The PDK used here is ASAP7 with modified .lib files: the timing, capacitance and power values were changed, while the .lef, .gds and wire RC files are unchanged. All results below are for the modified .lib, and differ from what the original PDK gives.

**src/rtl/flipdot_frame_tx.sv**
```systemverilog
// flipdot_frame_tx: serialises one flipdot panel frame (header, command,
// address, NUM_COLS column bytes, end byte) as back-to-back 8N1 UART on txd.
// A shadow column buffer accepts writes at any time. It is copied whole into
// the active buffer in the cycle a packet starts.
module flipdot_frame_tx #(
  parameter int unsigned CLKS_PER_BIT = 1,
  parameter int unsigned NUM_COLS     = 28,
  parameter logic [7:0]  PANEL_ADDR   = 8'hFF,
  parameter logic [7:0]  CMD_BYTE     = 8'h83
) (
  input  logic       uclk,
  input  logic       reset,
  input  logic       wr_en,
  input  logic [4:0] wr_addr,
  input  logic [6:0] wr_data,
  input  logic       send,
  output logic       busy,
  output logic       done,
  output logic       txd
);

  typedef enum logic [2:0] {IDLE, HDR, CMD, ADDR, DATA, EOF} state_t;

  localparam logic [7:0] DIV_LAST  = 8'(CLKS_PER_BIT - 1);
  localparam logic [4:0] COL_LAST  = 5'(NUM_COLS - 1);
  localparam logic [5:0] COL_LIMIT = 6'(NUM_COLS);

  logic [6:0] shadow [NUM_COLS];
  logic [6:0] active [NUM_COLS];

  state_t     state, state_n;
  logic [7:0] div_cnt;
  logic [3:0] bit_cnt;
  logic [4:0] col_idx;
  logic       pending;
  logic       fin, fin_n;
  logic       start_pkt;
  logic       bit_end, byte_end;
  logic [7:0] cur_byte;
  logic       txd_n;

  assign bit_end  = (div_cnt == DIV_LAST);
  assign byte_end = bit_end && (bit_cnt == 4'd9);

  // Next-state logic: one state per packet section, advancing on stop-bit end.
  always_comb begin
    state_n   = state;
    start_pkt = 1'b0;
    fin_n     = 1'b0;
    case (state)
      IDLE: begin
        if (send || pending) begin
          state_n   = HDR;
          start_pkt = 1'b1;
        end
      end
      HDR:  if (byte_end) state_n = CMD;
      CMD:  if (byte_end) state_n = ADDR;
      ADDR: if (byte_end) state_n = DATA;
      DATA: if (byte_end && (col_idx == COL_LAST)) state_n = EOF;
      EOF: begin
        if (byte_end) begin
          state_n = IDLE;
          fin_n   = 1'b1;
        end
      end
      default: state_n = IDLE;
    endcase
  end

  // Byte currently on the wire and the bit level it produces.
  always_comb begin
    cur_byte = 8'hFF;
    case (state)
      HDR:     cur_byte = 8'h80;
      CMD:     cur_byte = CMD_BYTE;
      ADDR:    cur_byte = PANEL_ADDR;
      DATA:    cur_byte = {1'b0, active[col_idx]};
      EOF:     cur_byte = 8'h8F;
      default: cur_byte = 8'hFF;
    endcase
    txd_n = 1'b1;
    if (state != IDLE) begin
      if (bit_cnt == 4'd0)
        txd_n = 1'b0;
      else if (bit_cnt <= 4'd8)
        txd_n = cur_byte[3'(bit_cnt - 4'd1)];
      else
        txd_n = 1'b1;
    end
  end

  // State register.
  always_ff @(posedge uclk or posedge reset) begin
    if (reset) state <= IDLE;
    else       state <= state_n;
  end

  // Baud divider, bit-within-byte counter and column index.
  always_ff @(posedge uclk or posedge reset) begin
    if (reset) begin
      div_cnt <= '0;
      bit_cnt <= '0;
      col_idx <= '0;
    end else if (state == IDLE) begin
      div_cnt <= '0;
      bit_cnt <= '0;
      col_idx <= '0;
    end else if (bit_end) begin
      div_cnt <= '0;
      if (bit_cnt == 4'd9) begin
        bit_cnt <= '0;
        if ((state == DATA) && (col_idx != COL_LAST))
          col_idx <= col_idx + 5'd1;
      end else begin
        bit_cnt <= bit_cnt + 4'd1;
      end
    end else begin
      div_cnt <= div_cnt + 8'd1;
    end
  end

  // One-deep send request latch; cleared when the packet it asked for starts.
  always_ff @(posedge uclk or posedge reset) begin
    if (reset)                        pending <= 1'b0;
    else if (start_pkt)               pending <= 1'b0;
    else if (send && (state != IDLE)) pending <= 1'b1;
  end

  // Shadow buffer: host writes, out-of-range columns dropped.
  always_ff @(posedge uclk or posedge reset) begin
    if (reset) begin
      for (int unsigned i = 0; i < NUM_COLS; i++) shadow[i] <= '0;
    end else if (wr_en && ({1'b0, wr_addr} < COL_LIMIT)) begin
      shadow[wr_addr] <= wr_data;
    end
  end

  // Active buffer: snapshot of shadow taken as the packet starts, so a write
  // in that same cycle lands only in shadow and goes out next time.
  always_ff @(posedge uclk or posedge reset) begin
    if (reset) begin
      for (int unsigned i = 0; i < NUM_COLS; i++) active[i] <= '0;
    end else if (start_pkt) begin
      for (int unsigned i = 0; i < NUM_COLS; i++) active[i] <= shadow[i];
    end
  end

  // Registered outputs, one cycle behind the FSM. fin marks the first idle
  // cycle after a packet, so done appears together with busy falling, and a
  // pending restart in that cycle costs exactly one idle bit time on txd.
  always_ff @(posedge uclk or posedge reset) begin
    if (reset) begin
      txd  <= 1'b1;
      busy <= 1'b0;
      fin  <= 1'b0;
      done <= 1'b0;
    end else begin
      txd  <= txd_n;
      busy <= (state != IDLE);
      fin  <= fin_n;
      done <= fin;
    end
  end

endmodule

```
**config.mk**
```make
export PLATFORM = asap7
export DESIGN_NAME = flipdot_frame_tx
export DESIGN_NICKNAME = d
export VERILOG_FILES = /design/src/rtl/flipdot_frame_tx.sv
export SDC_FILE = /design/constraint.sdc
export NUM_CORES = 1
export LEC_CHECK = 0
export ABC_AREA = 1
export BC_NLDM_LIB_FILES = /design/modified/asap7sc7p5t_AO_RVT_FF_nldm_211120.lib /design/modified/asap7sc7p5t_INVBUF_RVT_FF_nldm_220122.lib /design/modified/asap7sc7p5t_OA_RVT_FF_nldm_211120.lib /design/modified/asap7sc7p5t_SIMPLE_RVT_FF_nldm_211120.lib /design/modified/asap7sc7p5t_SEQ_RVT_FF_nldm_220123.lib
export BUFFER_PORTS_ARGS = -buffer_cell BUFx2_ASAP7_75t_R
export CAP_MARGIN = 20
export CORE_ASPECT_RATIO = 0.75
export CORE_MARGIN = 2
export CORE_UTILIZATION = 45
export CORNER = BC
export DETAILED_ROUTE_END_ITERATION = 8
export SLEW_MARGIN = 10
export SYNTH_ARGS = -nofsm -noshare
export SYNTH_HDL_FRONTEND = slang
export SYNTH_SLANG_ARGS = --single-unit
```
**constraint.sdc**
```tcl
# times in ps, capacitances in fF
create_clock -name uclk -period 4470 [get_ports uclk]
set_input_delay 1341 -clock uclk [delete_from_list [all_inputs] [get_ports uclk]]
set_output_delay 1341 -clock uclk [all_outputs]
set_load 2 [all_outputs]
```
**asap7_excerpts/config.mk**
```make
# Excerpt of asap7/config.mk
# The design's config.mk overrides what is set with ?=.
export DONT_USE_CELLS          = *x1p*_ASAP7* *xp*_ASAP7*
export DONT_USE_CELLS          += SDF* ICG*
export IO_PLACER_H             ?= M4
export IO_PLACER_V             ?= M5
export PLACE_DENSITY ?= 0.60
export MIN_ROUTING_LAYER       ?= M2
export MIN_CLK_ROUTING_LAYER   ?= M4
export MAX_ROUTING_LAYER       ?= M7
```
**asap7_excerpts/tech.lef**
```lef
# Excerpt of asap7/lef/asap7_tech_1x_201209.lef
LAYER M1
  TYPE ROUTING ;
  DIRECTION VERTICAL ;
  PITCH 0.036 ;
  WIDTH 0.018 ;
END M1
LAYER M2
  TYPE ROUTING ;
  DIRECTION HORIZONTAL ;
  WIDTH 0.018 ;
  PITCH 0.045 0.036 ;
END M2
LAYER M3
  TYPE ROUTING ;
  DIRECTION VERTICAL ;
  PITCH 0.036 ;
  WIDTH 0.018 ;
END M3
LAYER M4
  TYPE ROUTING ;
  DIRECTION HORIZONTAL ;
  PITCH 0.048 ;
  WIDTH 0.024 ;
END M4
LAYER M5
  TYPE ROUTING ;
  DIRECTION VERTICAL ;
  PITCH 0.048 ;
  WIDTH 0.024 ;
END M5
LAYER M6
  TYPE ROUTING ;
  DIRECTION HORIZONTAL ;
  PITCH 0.064 ;
  WIDTH 0.032 ;
END M6
LAYER M7
  TYPE ROUTING ;
  DIRECTION VERTICAL ;
  PITCH 0.064 ;
  WIDTH 0.032 ;
  TYPE ROUTING ;
  DIRECTION VERTICAL ;
END M7
# Excerpt of asap7/lef/asap7sc7p5t_28_R_1x_220121a.lef
SITE asap7sc7p5t
  CLASS CORE ;
  SIZE 0.054 BY 0.270 ;
END asap7sc7p5t
```
**asap7_excerpts/setRC.tcl**
```tcl
# Excerpt of asap7/setRC.tcl
# Resistance in kohm and capacitance in fF, per um of wire. Final timing uses extracted values instead.
set_layer_rc -layer M2 -resistance 4.62311E-02 -capacitance 1.84542E-01
set_layer_rc -layer M3 -resistance 3.63251E-02 -capacitance 1.53955E-01
set_layer_rc -layer M4 -resistance 2.03083E-02 -capacitance 1.89434E-01
set_layer_rc -layer M5 -resistance 1.93005E-02 -capacitance 1.71593E-01
set_layer_rc -layer M6 -resistance 1.18619E-02 -capacitance 1.76146E-01
set_layer_rc -layer M7 -resistance 1.25311E-02 -capacitance 1.47030E-01
set_wire_rc -signal -resistance 3.23151E-02 -capacitance 1.73323E-01
set_wire_rc -clock -resistance 5.13971E-02 -capacitance 1.44549E-01
```
**asap7_excerpts/modified/cells.lib**
```liberty
/* modified .lib: these are not the original PDK's values */
/* An excerpt, not the whole library; the values are the modified ones that the flow read. Cells:
   for some kinds of gate, the type with the most instances after synthesis of the first run. Some
   cells of the worst setup path after synthesis of the first run are included. Delay tables are
   given for some arcs of that path, cut to the rows and columns near its slews and loads. Where
   several tables fit an arc's edges, the slowest sets its delay; tables that set no delay on this
   path are left out. The other tables are samples, cut to their first index points. Units and
   nominal conditions, the same in each file, are given once. Other cells, attributes and tables are
   omitted. */
/* /design/modified/asap7sc7p5t_AO_RVT_FF_nldm_211120.lib (modified) */
library (asap7sc7p5t_AO_RVT_FF_nldm_211120) {
  delay_model : table_lookup;
  capacitive_load_unit (1,ff);
  leakage_power_unit : "1pW";
  time_unit : "1ps";
  voltage_unit : "1V";
  nom_voltage : 0.77;
  lu_table_template (delay_template_7x7_x1) {
    variable_1 : input_net_transition;
    variable_2 : total_output_net_capacitance;
  }
  power_lut_template (power_template_7x7_x1) {
    variable_1 : input_transition_time;
    variable_2 : total_output_net_capacitance;
  }
  cell (AO21x1_ASAP7_75t_R) {
    area : 0.08748;
    leakage_power () {
      value : 54.9501;
    }
    pin (Y) {
      direction : output;
      function : "(A1 * A2) + (B)";
      timing () {
        related_pin : "B";
        timing_sense : positive_unate;
        timing_type : combinational;
        when : "(!A1 * A2)";
        cell_rise (delay_template_7x7_x1) {
          index_1 ("20, 40");
          index_2 ("0.72, 1.44, 2.88");
          values ( \
            "20.6509, 23.8332, 29.7079", \
            "24.8565, 28.0527, 33.9143" \
          );
        }
      }
      internal_power () {
        related_pin : "B";
        when : "(!A1 * !A2)";
        rise_power (power_template_7x7_x1) {
          index_1 ("5, 10");
          index_2 ("0.72, 1.44, 2.88");
          values ( \
            "0.161932, 0.16955, 0.176156", \
            "0.154157, 0.160425, 0.167263" \
          );
        }
      }
    }
    pin (A1) {
      direction : input;
      capacitance : 0.582808;
    }
    pin (A2) {
      direction : input;
      capacitance : 0.596123;
    }
    pin (B) {
      direction : input;
      capacitance : 0.596395;
    }
  }
}
/* /design/modified/asap7sc7p5t_INVBUF_RVT_FF_nldm_220122.lib (modified) */
library (asap7sc7p5t_INVBUF_RVT_FF_nldm_211120) {
  lu_table_template (delay_template_7x7_x1) {
    variable_1 : input_net_transition;
    variable_2 : total_output_net_capacitance;
  }
  cell (BUFx2_ASAP7_75t_R) {
    area : 0.0729;
    leakage_power () {
      value : 55.6663;
    }
    pin (Y) {
      direction : output;
      function : "A";
      timing () {
        related_pin : "A";
        timing_sense : positive_unate;
        timing_type : combinational;
        cell_fall (delay_template_7x7_x1) {
          index_1 ("10, 20, 40");
          index_2 ("5.76, 11.52, 23.04");
          values ( \
            "33.2295, 44.1945, 65.4828", \
            "38.1859, 49.0843, 70.3609", \
            "46.1066, 57.1481, 78.4519" \
          );
        }
      }
    }
    pin (A) {
      direction : input;
      capacitance : 0.750155;
    }
  }
  cell (INVx1_ASAP7_75t_R) {
    area : 0.04374;
    leakage_power () {
      value : 15.0035;
    }
    pin (Y) {
      direction : output;
      function : "!A";
      timing () {
        related_pin : "A";
        timing_sense : negative_unate;
        timing_type : combinational;
        cell_fall (delay_template_7x7_x1) {
          index_1 ("20, 40");
          index_2 ("1.44, 2.88, 5.76");
          values ( \
            "16.8659, 23.8358, 35.2737", \
            "21.6077, 31.0325, 45.2348" \
          );
        }
      }
    }
    pin (A) {
      direction : input;
      capacitance : 0.779436;
    }
  }
}
/* /design/modified/asap7sc7p5t_OA_RVT_FF_nldm_211120.lib (modified) */
library (asap7sc7p5t_OA_RVT_FF_nldm_211120) {
  lu_table_template (delay_template_7x7_x1) {
    variable_1 : input_net_transition;
    variable_2 : total_output_net_capacitance;
  }
  cell (OAI21x1_ASAP7_75t_R) {
    area : 0.11664;
    leakage_power () {
      value : 58.6077;
    }
    pin (Y) {
      direction : output;
      function : "(!A1 * !A2) + (!B)";
      timing () {
        related_pin : "A1";
        timing_sense : negative_unate;
        timing_type : combinational;
        cell_rise (delay_template_7x7_x1) {
          index_1 ("5, 10, 20");
          index_2 ("0.72, 1.44");
          values ( \
            "9.45388, 11.8296", \
            "11.3206, 13.6591", \
            "14.436, 17.3284" \
          );
        }
      }
    }
    pin (A1) {
      direction : input;
      capacitance : 1.37552;
    }
    pin (A2) {
      direction : input;
      capacitance : 1.1976;
    }
    pin (B) {
      direction : input;
      capacitance : 1.53057;
    }
  }
}
/* /design/modified/asap7sc7p5t_SIMPLE_RVT_FF_nldm_211120.lib (modified) */
library (asap7sc7p5t_SIMPLE_RVT_FF_nldm_250407) {
  lu_table_template (delay_template_7x7) {
    variable_1 : input_net_transition;
    variable_2 : total_output_net_capacitance;
  }
  power_lut_template (power_template_7x7) {
    variable_1 : input_transition_time;
    variable_2 : total_output_net_capacitance;
  }
  cell (AND2x2_ASAP7_75t_R) {
    area : 0.08748;
    pin (Y) {
      direction : output;
      function : "(A * B)";
      timing () {
        related_pin : "A";
        timing_sense : positive_unate;
        timing_type : combinational;
        cell_fall (delay_template_7x7) {
          index_1 ("20, 40, 80");
          index_2 ("2.88, 5.76, 11.52");
          values ( \
            "24.0597, 28.2495, 35.8811", \
            "29.9081, 34.1892, 41.8719", \
            "38.2521, 42.7003, 50.4974" \
          );
        }
      }
    }
    pin (A) {
      direction : input;
      capacitance : 0.63339;
    }
    pin (B) {
      direction : input;
      capacitance : 0.646252;
    }
  }
  cell (AND3x1_ASAP7_75t_R) {
    area : 0.08748;
    cell_leakage_power : 32.2411;
    leakage_power () {
      value : 32.2411;
    }
    pin (Y) {
      direction : output;
      function : "(A * B * C)";
    }
    pin (A) {
      direction : input;
      capacitance : 0.731721;
    }
    pin (B) {
      direction : input;
      capacitance : 0.685941;
    }
    pin (C) {
      direction : input;
      capacitance : 0.722867;
    }
  }
  cell (NAND2x1_ASAP7_75t_R) {
    area : 0.08748;
    cell_leakage_power : 43.8137;
    leakage_power () {
      value : 43.8137;
    }
    pin (Y) {
      direction : output;
      function : "(!A) + (!B)";
      timing () {
        related_pin : "A";
        timing_sense : negative_unate;
        timing_type : combinational;
        cell_rise (delay_template_7x7) {
          index_1 ("5, 10");
          index_2 ("0.72, 1.44, 2.88");
          values ( \
            "8.06514, 10.1475, 14.1953", \
            "9.76974, 11.8645, 15.9399" \
          );
        }
      }
    }
    pin (A) {
      direction : input;
      capacitance : 1.28399;
    }
    pin (B) {
      direction : input;
      capacitance : 1.28585;
    }
  }
  cell (NOR2x1_ASAP7_75t_R) {
    area : 0.08748;
    cell_leakage_power : 21.1015;
    leakage_power () {
      value : 21.1015;
    }
    pin (Y) {
      direction : output;
      function : "(!A * !B)";
      timing () {
        related_pin : "B";
        timing_sense : negative_unate;
        timing_type : combinational;
        cell_rise (delay_template_7x7) {
          index_1 ("40, 80");
          index_2 ("0.72, 1.44, 2.88");
          values ( \
            "14.8187, 19.4865, 27.0089", \
            "18.8236, 24.9348, 34.8655" \
          );
        }
      }
      internal_power () {
        related_pin : "B";
        rise_power (power_template_7x7) {
          index_1 ("5, 10");
          index_2 ("0.72, 1.44, 2.88");
          values ( \
            "0.70516, 0.721456, 0.734563", \
            "0.687042, 0.700556, 0.718366" \
          );
        }
      }
    }
    pin (A) {
      direction : input;
      capacitance : 1.27464;
    }
    pin (B) {
      direction : input;
      capacitance : 1.2919;
    }
  }
  cell (OR5x1_ASAP7_75t_R) {
    area : 0.11664;
    cell_leakage_power : 51.4265;
    leakage_power () {
      value : 51.4265;
    }
    pin (Y) {
      direction : output;
      function : "(A) + (B) + (C) + (D) + (E)";
      timing () {
        related_pin : "A";
        timing_sense : positive_unate;
        timing_type : combinational;
        cell_rise (delay_template_7x7) {
          index_1 ("5, 10, 20");
          index_2 ("0.72, 1.44");
          values ( \
            "20.5607, 24.2342", \
            "23.1661, 26.8391", \
            "27.4758, 31.1883" \
          );
        }
      }
    }
    pin (A) {
      direction : input;
      capacitance : 0.686481;
    }
    pin (B) {
      direction : input;
      capacitance : 0.632198;
    }
    pin (C) {
      direction : input;
      capacitance : 0.629774;
    }
    pin (D) {
      direction : input;
      capacitance : 0.630265;
    }
    pin (E) {
      direction : input;
      capacitance : 0.679595;
    }
  }
  cell (TIEHIx1_ASAP7_75t_R) {
    area : 0.04374;
    cell_leakage_power : 0.389181;
    leakage_power () {
      value : 0.389181;
    }
    pin (H) {
      direction : output;
      function : "1";
    }
  }
  cell (XOR2x2_ASAP7_75t_R) {
    area : 0.16038;
    cell_leakage_power : 104.095;
    leakage_power () {
      value : 104.095;
    }
    pin (Y) {
      direction : output;
      function : "(A * !B) + (!A * B)";
      timing () {
        related_pin : "A";
        timing_sense : non_unate;
        timing_type : combinational;
        cell_rise (delay_template_7x7) {
          index_1 ("5, 10, 20");
          index_2 ("1.44, 2.88");
          values ( \
            "41.3088, 45.932", \
            "43.9328, 48.5633", \
            "48.4963, 53.1307" \
          );
        }
      }
    }
    pin (A) {
      direction : input;
      capacitance : 1.22487;
    }
    pin (B) {
      direction : input;
      capacitance : 1.33054;
    }
  }
}
/* /design/modified/asap7sc7p5t_SEQ_RVT_FF_nldm_220123.lib (modified) */
library (asap7sc7p5t_SEQ_RVT_FF_nldm_220123) {
  lu_table_template (delay_template_7x7) {
    variable_1 : input_net_transition;
    variable_2 : total_output_net_capacitance;
  }
  power_lut_template (passive_power_template_7x1) {
    variable_1 : input_transition_time;
  }
  cell (DFFASRHQNx1_ASAP7_75t_R) {
    area : 0.37908;
    leakage_power () {
      value : 108.682;
    }
    pin (QN) {
      direction : output;
      function : "IQN";
      timing () {
        related_pin : "CLK";
        timing_sense : non_unate;
        timing_type : rising_edge;
        cell_rise (delay_template_7x7) {
          index_1 ("5, 10, 20");
          index_2 ("0.72, 1.44");
          values ( \
            "70.1934, 76.904", \
            "73.0721, 79.8019", \
            "78.2169, 84.9475" \
          );
        }
      }
    }
    pin (CLK) {
      direction : input;
      capacitance : 0.467931;
      internal_power () {
        when : "(!D * !RESETN * !SETN * !QN)";
        rise_power (passive_power_template_7x1) {
          index_1 ("5, 10, 20");
          values ( \
            "0.45492, 0.448338, 0.441962" \
          );
        }
      }
    }
    pin (D) {
      direction : input;
      capacitance : 0.579789;
    }
    pin (RESETN) {
      direction : input;
      capacitance : 0.746705;
    }
    pin (SETN) {
      direction : input;
      capacitance : 1.08295;
    }
    ff (IQN,IQNN) {
      clear : "!SETN";
      clocked_on : "CLK";
      next_state : "!D";
      preset : "!RESETN";
    }
  }
}
```
# results with the modified .lib
======== Cells and area after synthesis of the first run, for the excerpt's cell types ========
cells by type
  cell type                      number  area of all instances (um2)
  AO21x1                         427     37.354
  DFFASRHQNx1                    417     158.076
  INVx1                          272     11.897
  NOR2x1                         265     23.182
  AND3x1                         225     19.683
  BUFx2                          113     8.238
  OAI21x1                        107     12.480
  NAND2x1                        75      6.561
  AND2x2                         59      5.161
  XOR2x2                         3       0.481
  OR5x1                          1       0.117
  TIEHIx1                        1       0.044
  types not in the excerpt (21)  150     18.896
  total                          2,115   302.170

======== Worst setup path after synthesis of the first run, arc by arc ========
No wires, ideal clock.
start of the path
  path type ............................... in2reg
  input arrival ........................... 1,341.0 ps
arcs
  cell type  pins    edges         input slew (ps)  fanout  load (fF)  cell delay (ps)  arrival at the output (ps)
  NOR2x1     A to Y  fall to rise  0.0              2       2.01       11.6             1,352.6
  INVx1      A to Y  rise to fall  23.5             2       1.82       19.7             1,372.2
  AND2x2     A to Y  fall to fall  24.0             5       3.75       26.5             1,398.7
  BUFx2      A to Y  fall to fall  14.2             10      7.50       38.6             1,437.3
  BUFx2      A to Y  fall to fall  34.0             10      12.90      57.3             1,494.6
  NOR2x1     B to Y  fall to rise  55.2             1       0.59       15.4             1,510.0
  AO21x1     B to Y  rise to rise  20.5             1       0.58       20.1             1,530.1
end of the path
  arrival ................................. 1,530.1 ps
  data required time ...................... 4,441.3 ps
  path slack .............................. 2,911.2 ps

# results with the modified .lib
==> impl_results.md, run 1 <==
- Status: completed
- Final setup fails: 0
- CP most frequent cell: NOR2x1
- Reg2reg setup slack: approximately 3800 ps
- Slew @ Worst Pin: roughly 280 ps
- First-pass GRT wire length: between 10,000 and 15,000 um
- Pin count of the biggest net entering global routing: 107
- HPWL Detailed: about 4000 um
- Final Net Count: 2,460
- Clk pin slew, worst setup/hold paths: between 20 and 30 ps
- Sw power: approximately 0.18 mW
- H-tree Lvls: 1
- DRC viols: 0
- Adder-Cell Fraction of Synth Area: 0%
- Antenna fix cells: 0
- Register bit total from synthesis: about 420
- Post-Place Worst Slack: approximately 2700 ps
- Delay of the slowest critical-path stage: 137 ps
- Max Clock Freq: about 590 MHz
- Crit path cell chain: BUFx2, NOR2x1, INVx1, AND2x6, BUFx6f, BUFx3, NOR2x1, AO21x1
- Reg-to-Reg End: active[189]$_DFFE_PP0P_
- Pint: slightly above 0.4 mW
- Placed insts: around 2,600
- Post-layout min period: 1700 ps
- Site Rows: 82
- Worst vdd ir: about 0.56 mV
- Post-DP Area: 317 um2
- CTS hold repair buffers: 0
- Area overhead of the layout relative to synthesis: 7.50%
- Power, Total: 0.599 mW
- Hold depth: 1
- Slew HR: between 10% and 20%
- Antenna-violating nets left: 0
- Core Area: about 660 um2
- Critical setup path kind: in -> reg
- Per-cell routed wire length: between 2 and 2.5 um
- Minimum hold slack: between 60 and 70 ps
- Pleak: slightly above 80 nW
- WHS Endpoint: done$_DFF_PP0_
- Final Max Tran Viols: 0
- RSZ-0062 raised after global routing: false
- Mapped Area: 302 um2
- Share of layout cells above drive strength 1: between 6 and 7%
- Xor and xnor fraction of the mapped netlist area: less than 1%
- GRT Resource Usage Total: roughly 8.6%
- CP arrival: 1792 ps
- Part of the Yosys area used for sequential elements: between 50% and 60%
- Syn avg cell area: ~0.14 um2
- Die ar.: between 800 and 900 um2
- Worst r2r src: state[2]$_DFFE_PP0P_
- Combinational fraction of design power: between 30% and 40%
- PortBufs: 18
- Final WS setup: 2770 ps
- CTS max path bufs: 3
- Ports: 19
- Critical Path Fanout Max: 86
- Gate Count Post-Synth: between 2,000 and 2,500
- Setup TNS: 0 ps
- Compound-Gate Fraction of Synth Area: approximately 20%
- Post-CTS resize count: 0
- Clock Power Share: about a fifth
- Vias: about 20,000
- Post-CTS Setup Repair Bufs: 0
- M2 Wirelength: between 2000 and 3000 um
- CTS Buf Count: 18
- Worst min path class: reg -> reg
- Worst r2r path cells: 5
- Vias in the first global route: roughly 17,000
- Global-route congestion overflow total: 0
- Number of iterations in the first detailed-routing pass: 4
- M3 Wirelength: about 3000 um
- Core Util, Final: between 40% and 50%
- DR iter-0 viols: between 500 and 600
- Worst Hold Launch: fin$_DFF_PP0_
- Commonest non-fill, non-tap cell in the layout: AO21x1
- Most frequent cells in the layout: AO21x1 (427), DFFASRHQNx1 (417), TIEHIx1 (417)
- Final Cycle Share: between 30% and 40%
- Num Clock Sinks: between 400 and 500
- Cell area after layout: roughly 320 um2
- CTS tree: done
- Via density: around 7.4
- Layout Cells excl Fill: about 2,700
- Worst Setup End Kind: flop
- Final-report hold violation count: 0
- Slowest CP cell: BUFx3
- Post-route clock skew: 13.1 ps
- Skew-Pair Late Insertion Delay: between 100 and 150 ps
- Root Buffer: BUFx8
- Die width: ~34 um
- Yosys warnings: 1
- Largest family of logic cells by synthesized area: compound AO/OA/AOI/OAI gates
- Die Ht: around 26 um
- Worst Setup Start Kind: input port
- Initial core utilization: 45.7%
- WP data required: around 4600 ps
- Yosys cell types: 33
- Switching Fraction: between 30% and 40%
- Max cap viols: 0
- Cell Pwr Density: between 1500 and 2000 mW/mm2
- Total wire length after detailed routing: around 6500 um
- Post-synthesis simple-gate area fraction: between 10% and 20%
- M4 wire length: 631 um
- Placer Congestion: roughly 0.55
- Register share of total power: between 40% and 50%
[area by class of cell]
class | instances | area (um2)
Clock buffer | 29 | 7.06
Clock inverter | 2 | 0.190
Fill cell | 3414 | 336
Inverter | 278 | 12.5
Multi-Input combinational cell | 1271 | 119
Sequential cell | 417 | 158
Tap cell | 206 | 6.01
Tie cell | 417 | 18.2
Timing Repair Buffer | 41 | 3.91
[per-layer routing]
| metal | track usage [%] | part of all wire (%) | vias up |
|---|---|---|---|
| M7 | 0 | 0 | - |
| M6 | 0 | 0 | 0 |
| M5 | 0.757 | 1.1 | 0 |
| M4 | 1.60 | 9.7 | 40 |
| M3 | 16.4 | 46 | 1086 |
| M2 | 23.4 | 43 | 11600 |
| M1 | - | - | 7063 |
[worst max-delay path, delay by kind of cell]
family / cells / cell delay [ps]
buffers and inverters: 4 / 265
AOI/OAI and AO/OA: 1 / 25
and+or+nand+nor: 3 / 91
[registers in the layout (all words and copies together) (netlist names)]
register and flops:
active 196, bit_cnt 4, busy 1, col_idx 5, div_cnt 8, done 1, fin 1, pending 1
shadow 196, state 3, txd 1
[power groups by stage]
stage | combinational (mW) | clock, mW | sequential [mW]
6_report | 0.202 | 0.113 | 0.285
5_1_grt | 0.211 | 0.118 | 0.287
4_1_cts | 0.201 | 0.114 | 0.285
3_5_place_dp | 0.200 | 0 | 0.290
3_3_place_gp | 0.198 | 0 | 0.290
2_1_floorplan | 0.190 | 0 | 0.292
[logic make-up after synthesis]
logic type      Yosys count
compound gates          616
simple gates            652
other cells               1
flops                   417
xor+xnor                  3
buf+inv                 426
[cell usage after synthesis]
master	n	area share, %
AND2x2	59	1.7
AND3x1	225	6.5
AND3x4	1	0.068
AND4x1	6	0.20
AO21x1	427	12
AO32x1	2	0.077
AOI211x1	11	0.64
AOI21x1	45	1.7
BUFx12f	5	0.43
BUFx2	113	2.7
BUFx3	17	0.49
BUFx4f	3	0.12
BUFx6f	10	0.48
DFFASRHQNx1	417	52
INVx1	272	3.9
INVx2	2	0.039
INVx3	2	0.048
INVx4	1	0.029
INVx8	1	0.048
NAND2x1	75	2.2
NAND2x2	1	0.048
NAND3x1	14	0.74
NOR2x1	265	7.7
NOR2x2	1	0.048
NOR3x1	2	0.11
OA211x2	4	0.15
OA21x2	20	0.68
OAI21x1	107	4.1
OR3x2	1	0.034
OR4x1	1	0.034
OR5x1	1	0.039
TIEHIx1	1	0.014
XOR2x2	3	0.16
[how the worst max path moves through the flow]
stage               startpoint                       to  cells past startpoint
floorplan                reset            txd$_DFF_PP1_                      1
global placement          send  active[162]$_DFFE_PP0P_                      7
detailed placement        send  active[161]$_DFFE_PP0P_                      8
CTS                       send  active[185]$_DFFE_PP0P_                      8
global route              send  active[190]$_DFFE_PP0P_                      8
finish                    send  active[161]$_DFFE_PP0P_                      8
Power figures use the tool's default switching activity.
==> inputs of run 2 (changes only) <==
Settings changed: ABC_AREA 1 to 0.
Clock period 4470 ps to 1640 ps, I/O delays scaled along.
# results with the modified .lib
==> impl_results.md, run 2 <==
- Pin count of the biggest net entering global routing: around 110
- Switching Fraction: 26.6%
- Combinational fraction of design power: around 30%
- DRC viols: 0
- HPWL Detailed: approximately 3600 um
- Worst Setup Start Kind: flop
- Final Net Count: between 2,000 and 2,500
- CTS hold repair buffers: 0
- GRT Resource Usage Total: under 10%
- Vias in the first global route: roughly 16,000
- Slowest CP cell: DFFASRHQNx1
- Critical setup path kind: reg -> out
- Share of layout cells above drive strength 1: 28.7%
- H-tree Lvls: 1
- RSZ-0062 raised after global routing: false
- Fraction of registers with async set/reset: 100%
- Slew HR: between 10% and 20%
- Register bit total from synthesis: about 420
- Num Clock Sinks: around 420
- Ports: 19
- Number of iterations in the first detailed-routing pass: 4
- Max cap viols: 0
- Final-report hold violation count: 0
- Critical Path Fanout Max: 1
- Worst vdd ir: between 1.5 and 2 mV
- Most frequent cells in the layout: DFFASRHQNx1 (417), TIEHIx1 (417), NAND2x1 (330)
- WP data required: between 1000 and 1500 ps
- Total wire length after detailed routing: 6090 um
- FILL cells: approximately 3,200
- Initial core utilization: a little under half
- First-pass GRT wire length: slightly above 9000 um
- Antenna fix cells: 0
- Buf/Inv on CP: 2
- Placer Congestion: between 0.5 and 0.6
- Post-route clock skew: 15.4 ps
- Per-cell routed wire length: 2.57 um
- Final Cycle Share: around 45%
- Power, Total: roughly 1.7 mW
- Top cells by area, synth: DFFASRHQNx1 (55%), NAND2x1 (10%), OA21x2 (9.2%)
- Biggest regs: active (196), shadow (196), div_cnt (8)
- Antenna-violating nets left: 0
- Clock Power Share: about 17%
- Mapped Area: ~290 um2
- Skew-Pair Late Insertion Delay: roughly 120 ps
- Post-CTS resize count: 0
- Share of the synthesized area in the top cell type: around 55%
- CTS max path bufs: 3
- Post-layout min period: 737 ps
- Post-synth top cells: DFFASRHQNx1 (417), NAND2x1 (330), OA21x2 (261), AND2x2 (205), AOI21x1 (152)
- CP top delay family: flip-flops
- Layout Cells excl Fill: ~2,400
- Register share of total power: 52.5%
- Die Ht: around 26 um
- Delay of the slowest critical-path stage: approximately 80 ps
- Yosys cell types: 38
- Cell Pwr Density: around 5400 mW/mm2
- Die width: 33.3 um
- Pint: ~1.2 mW
- Final Max Tran Viols: 0
- Crit path cell chain: INVx1, BUFx2
- Worst Setup End Kind: output pin
- Site Rows: 80
- Yosys warnings: 1
- Post-synth top area cell: DFFASRHQNx1
- Max Clock Freq: 1360 MHz
- Die ar.: ~870 um2
- Part of the Yosys area used for sequential elements: 54.5%
- Pleak: between 90 and 100 nW
- Clk pin slew, worst setup/hold paths: 24 ps
- Slew @ Worst Pin: between 200 and 300 ps
- Root Buffer: BUFx8
- Setup TNS: 0 ps
- Worst min path class: reg -> reg
- DR iter-0 viols: around 530
- Sw power: about 0.45 mW
- Vias: 18,000
- Count leader, synth: DFFASRHQNx1
- Core Area: between 600 and 700 um2
- Syn avg cell area: around 0.16 um2
- PortBufs: 18
- Final setup fails: 0
- CTS tree: done
- CP arrival: roughly 250 ps
- Post-CTS Setup Repair Bufs: 0
- Global-route congestion overflow total: 0
- CTS Buf Count: 18
- Area overhead of the layout relative to synthesis: 8.23%
- Placed insts: between 2,000 and 2,500
- Status: completed
- Predominant post-synthesis flop cell: DFFASRHQNx1
- Gate Count Post-Synth: ~1,800
- Via density: roughly 7.6
==> run 2: worst paths after layout <==
kind                       cells after the start  slack (ps)                 endpoint                    from
max in group asynchronous                      4         954   shadow[46]$_DFFE_PP0P_                   reset
min reg2reg                                    1          62           done$_DFF_PP0_           fin$_DFF_PP0_
max                                            2         903                     busy          busy$_DFF_PP0_
min                                            1          62           done$_DFF_PP0_           fin$_DFF_PP0_
min in group asynchronous                      2         386  shadow[120]$_DFFE_PP0P_                   reset
max reg2reg                                   10         973            txd$_DFF_PP1_  col_idx[0]$_DFFE_PP0P_
==> run 2: kinds of logic (layout without fill, tap and decap cells) <==
kind of cell / after synthesis / after routing / synth area share, %
DFF: 417 / 417 / 54.5
and+or+nand+nor: 629 / 629 / 19.1
xor gates and xnor gates: 9 / 9 / 0.498
buffers and inverters: 197 / 135 / 4.54
other: 1 / 417 / 0.0151
AOI/OAI and AO/OA: 566 / 566 / 21.4
==> run 2: final cells by class <==
cell class / instances / area, um2 / area share [%]
Clock buffer: 29 / 6.60 / 2.10
Clock inverter: 2 / 0.146 / 0.0465
Inverter: 69 / 3.13 / 0.999
Multi-Input combinational cell: 1204 / 119 / 37.8
Sequential cell: 417 / 158 / 50.4
Tap cell: 201 / 5.86 / 1.87
Tie cell: 417 / 18.2 / 5.81
Timing Repair Buffer: 35 / 3.09 / 0.985
==> run 2: stage by stage <==
step | hold WS [ps] | utilization (%) | setup slack (ps) | cell area [um2]
finish | 61.8 | 49.7 | 903 | 314
global placement | 62.4 | 48.7 | 771 | 307
floorplan | 61.5 | - | 172 | 308
detailed placement | 62.4 | 48.7 | 772 | 307
global route | 64.2 | 49.7 | 890 | 314
CTS | 62.3 | 49.7 | 894 | 314
==> run 2: worst register-to-register path: stages (launching register included) <==
cell,delay [ps]
DFFASRHQNx1,89
BUFx6f,56
INVx3,144
BUFx3,101
OA211x2,82
AO21x1,29
AO221x1,41
OA211x2,42
OA222x2,30
OA21x2,21
AO21x2,27
==> run 2: per-layer routing <==
layer | global-route usage, % | wire (um)
M2 | 22.8 | 2690
M3 | 15.9 | 2800
M4 | 1.34 | 534
M5 | 0.744 | 67
M6 | 0 | 0
M7 | 0 | 0
==> run 2: power groups by stage <==
stage | registers (mW) | clock network [mW] | logic [mW]
floorplan | 0.907 | 0 | 0.474
finish | 0.886 | 0.292 | 0.508
global route | 0.895 | 0.306 | 0.531
detailed placement | 0.904 | 0 | 0.507
global placement | 0.902 | 0 | 0.503
CTS | 0.886 | 0.295 | 0.508
==> inputs of run 3 (changes only) <==
Clock period 1640 ps to 747 ps, I/O delays scaled along.
# results with the modified .lib
==> impl_results.md, run 3 (synthesis gave the netlist of run 2 again) <==
- Final setup fails: 0
- GRT Resource Usage Total: under 10%
- DRC viols: 0
- Cell Pwr Density: roughly 12,000 mW/mm2
- Worst Setup End Kind: flop
- Post-layout min period: between 500 and 600 ps
- CTS max path bufs: 3
- Max Clock Freq: 1700 MHz
- Worst r2r path cells: 9
- Antenna-violating nets left: 0
- CP arrival: slightly above 700 ps
- Max cap viols: 0
- Clk pin slew, worst setup/hold paths: about 24 ps
- Slew @ Worst Pin: ~270 ps
- CTS Buf Count: 18
- Pleak: roughly 100 nW
- Worst Setup EP: txd$_DFF_PP1_
- Worst Setup Start Kind: flop
- Status: completed
- Setup TNS: 0 ps
- Antenna fix cells: 0
- CP Launch Point: col_idx[0]$_DFFE_PP0P_
- Worst min path class: reg -> reg
- Layout Cells excl Fill: 2,378
- Share of layout cells above drive strength 1: around 29%
- Via density: between 7 and 8
- Placer Congestion: between 0.5 and 0.6
- Critical setup path kind: reg -> reg
- Most frequent cells in the layout: DFFASRHQNx1 (417), TIEHIx1 (417), NAND2x1 (330)
- Post-CTS resize count: 0
- Area occupied by multi-input gates: 119 um2
- Final-report hold violation count: 0
- Post-CTS Setup Repair Bufs: 0
- Skew-Pair Late Insertion Delay: roughly 130 ps
- Worst vdd ir: approximately 3.3 mV
- Reg-to-Reg End: txd$_DFF_PP1_
- Post-route clock skew: between 10 and 15 ps
- PortBufs: 18
- Global-route congestion overflow total: 0
- Vias: approximately 18,000
- Site Rows: 80
- Pin count of the biggest net entering global routing: a little over 100
- Critical Path Fanout Max: 95
- DR iter-0 viols: 579
- FILL cells: approximately 3,200
- Die Ht: around 26 um
- Total wire length after detailed routing: about 6000 um
- Worst r2r src: col_idx[0]$_DFFE_PP0P_
- CTS tree: done
- Ports: 19
- WP data required: 864 ps
- First-pass GRT wire length: about 9200 um
- H-tree Lvls: 1
- Area overhead of the layout relative to synthesis: 8.79%
- RSZ-0062 raised after global routing: false
- Reg2reg setup slack: between 150 and 200 ps
- CTS hold repair buffers: 0
- Initial core utilization: a little under half
- Register area: roughly 160 um2
- Placed insts: between 2,000 and 2,500
- HPWL Detailed: 3710 um
- Die width: around 33 um
- Worst Hold Launch: fin$_DFF_PP0_
- Final Net Count: around 2,200
- Final Cycle Share: 78.8%
- Number of iterations in the first detailed-routing pass: 4
- Biggest regs: active (196), shadow (196), div_cnt (8)
- Slew HR: 16.2%
- Die ar.: between 800 and 900 um2
- Vias in the first global route: ~15,000
- Per-cell routed wire length: about 2.5 um
- Core Area: 631 um2
- Num Clock Sinks: 417
- Final Max Tran Viols: 0
- Root Buffer: BUFx8
run 3: cell type report:
cell class	instances	share of cell area (%)
tie cells	417	5.78
flip-flops and latches	417	50.1
multi-input cells	1204	37.6
clock buffers	29	2.25
inverters	69	1.03
well taps	201	1.86
repair buffers	39	1.29
clock inverters	2	0.0555
run 3: worst max-delay path, stage by stage (launching register included):
cell	delay, ps
DFFASRHQNx1	106
BUFx6f	76
BUFx3	102
OA211x2	63
OA21x2	23
OR4x1	45
OA22x2	28
OA222x2	26
OA21x2	21
AO21x2	25
run 3: worst min path at each step:
stage / to / slack [ps] / cells after the start
2_1_floorplan: done$_DFF_PP0_ / 62 / 1
3_3_place_gp: done$_DFF_PP0_ / 62 / 1
3_5_place_dp: done$_DFF_PP0_ / 64 / 1
4_1_cts: done$_DFF_PP0_ / 63 / 1
5_1_grt: done$_DFF_PP0_ / 64 / 1
6_report: done$_DFF_PP0_ / 63 / 1
run 3: through the flow:
step | instance area, um2 | setup slack (ps) | power, mW | hold WS, ps | utilization, %
5_1_grt | 315 | 154 | 3.84 | 63.6 | 50.0
2_1_floorplan | 308 | 23.9 | 3.01 | 61.5 | -
3_5_place_dp | 308 | 190 | 3.10 | 63.5 | 48.8
6_report | 315 | 159 | 3.75 | 63.1 | 50.0
3_3_place_gp | 308 | 190 | 3.09 | 61.9 | 48.8
4_1_cts | 315 | 189 | 3.75 | 63.4 | 49.9
run 3: report_power, final:
part	switching, mW	internal [mW]	total, mW
combinational	0.468	0.653	1.12
sequential	0.244	1.70	1.95
clock	0.280	0.399	0.679
total	0.992	2.75	3.75
run 3: per-layer routing:
layer / global-route usage [%] / wire [um] / vias up
M7: 0 / 0 / -
M6: 0 / 0 / 0
M5: 0.785 / 74 / 0
M4: 1.49 / 507 / 41
M3: 15.6 / 2790 / 906
M2: 22.4 / 2670 / 10900
M1: - / - / 6299
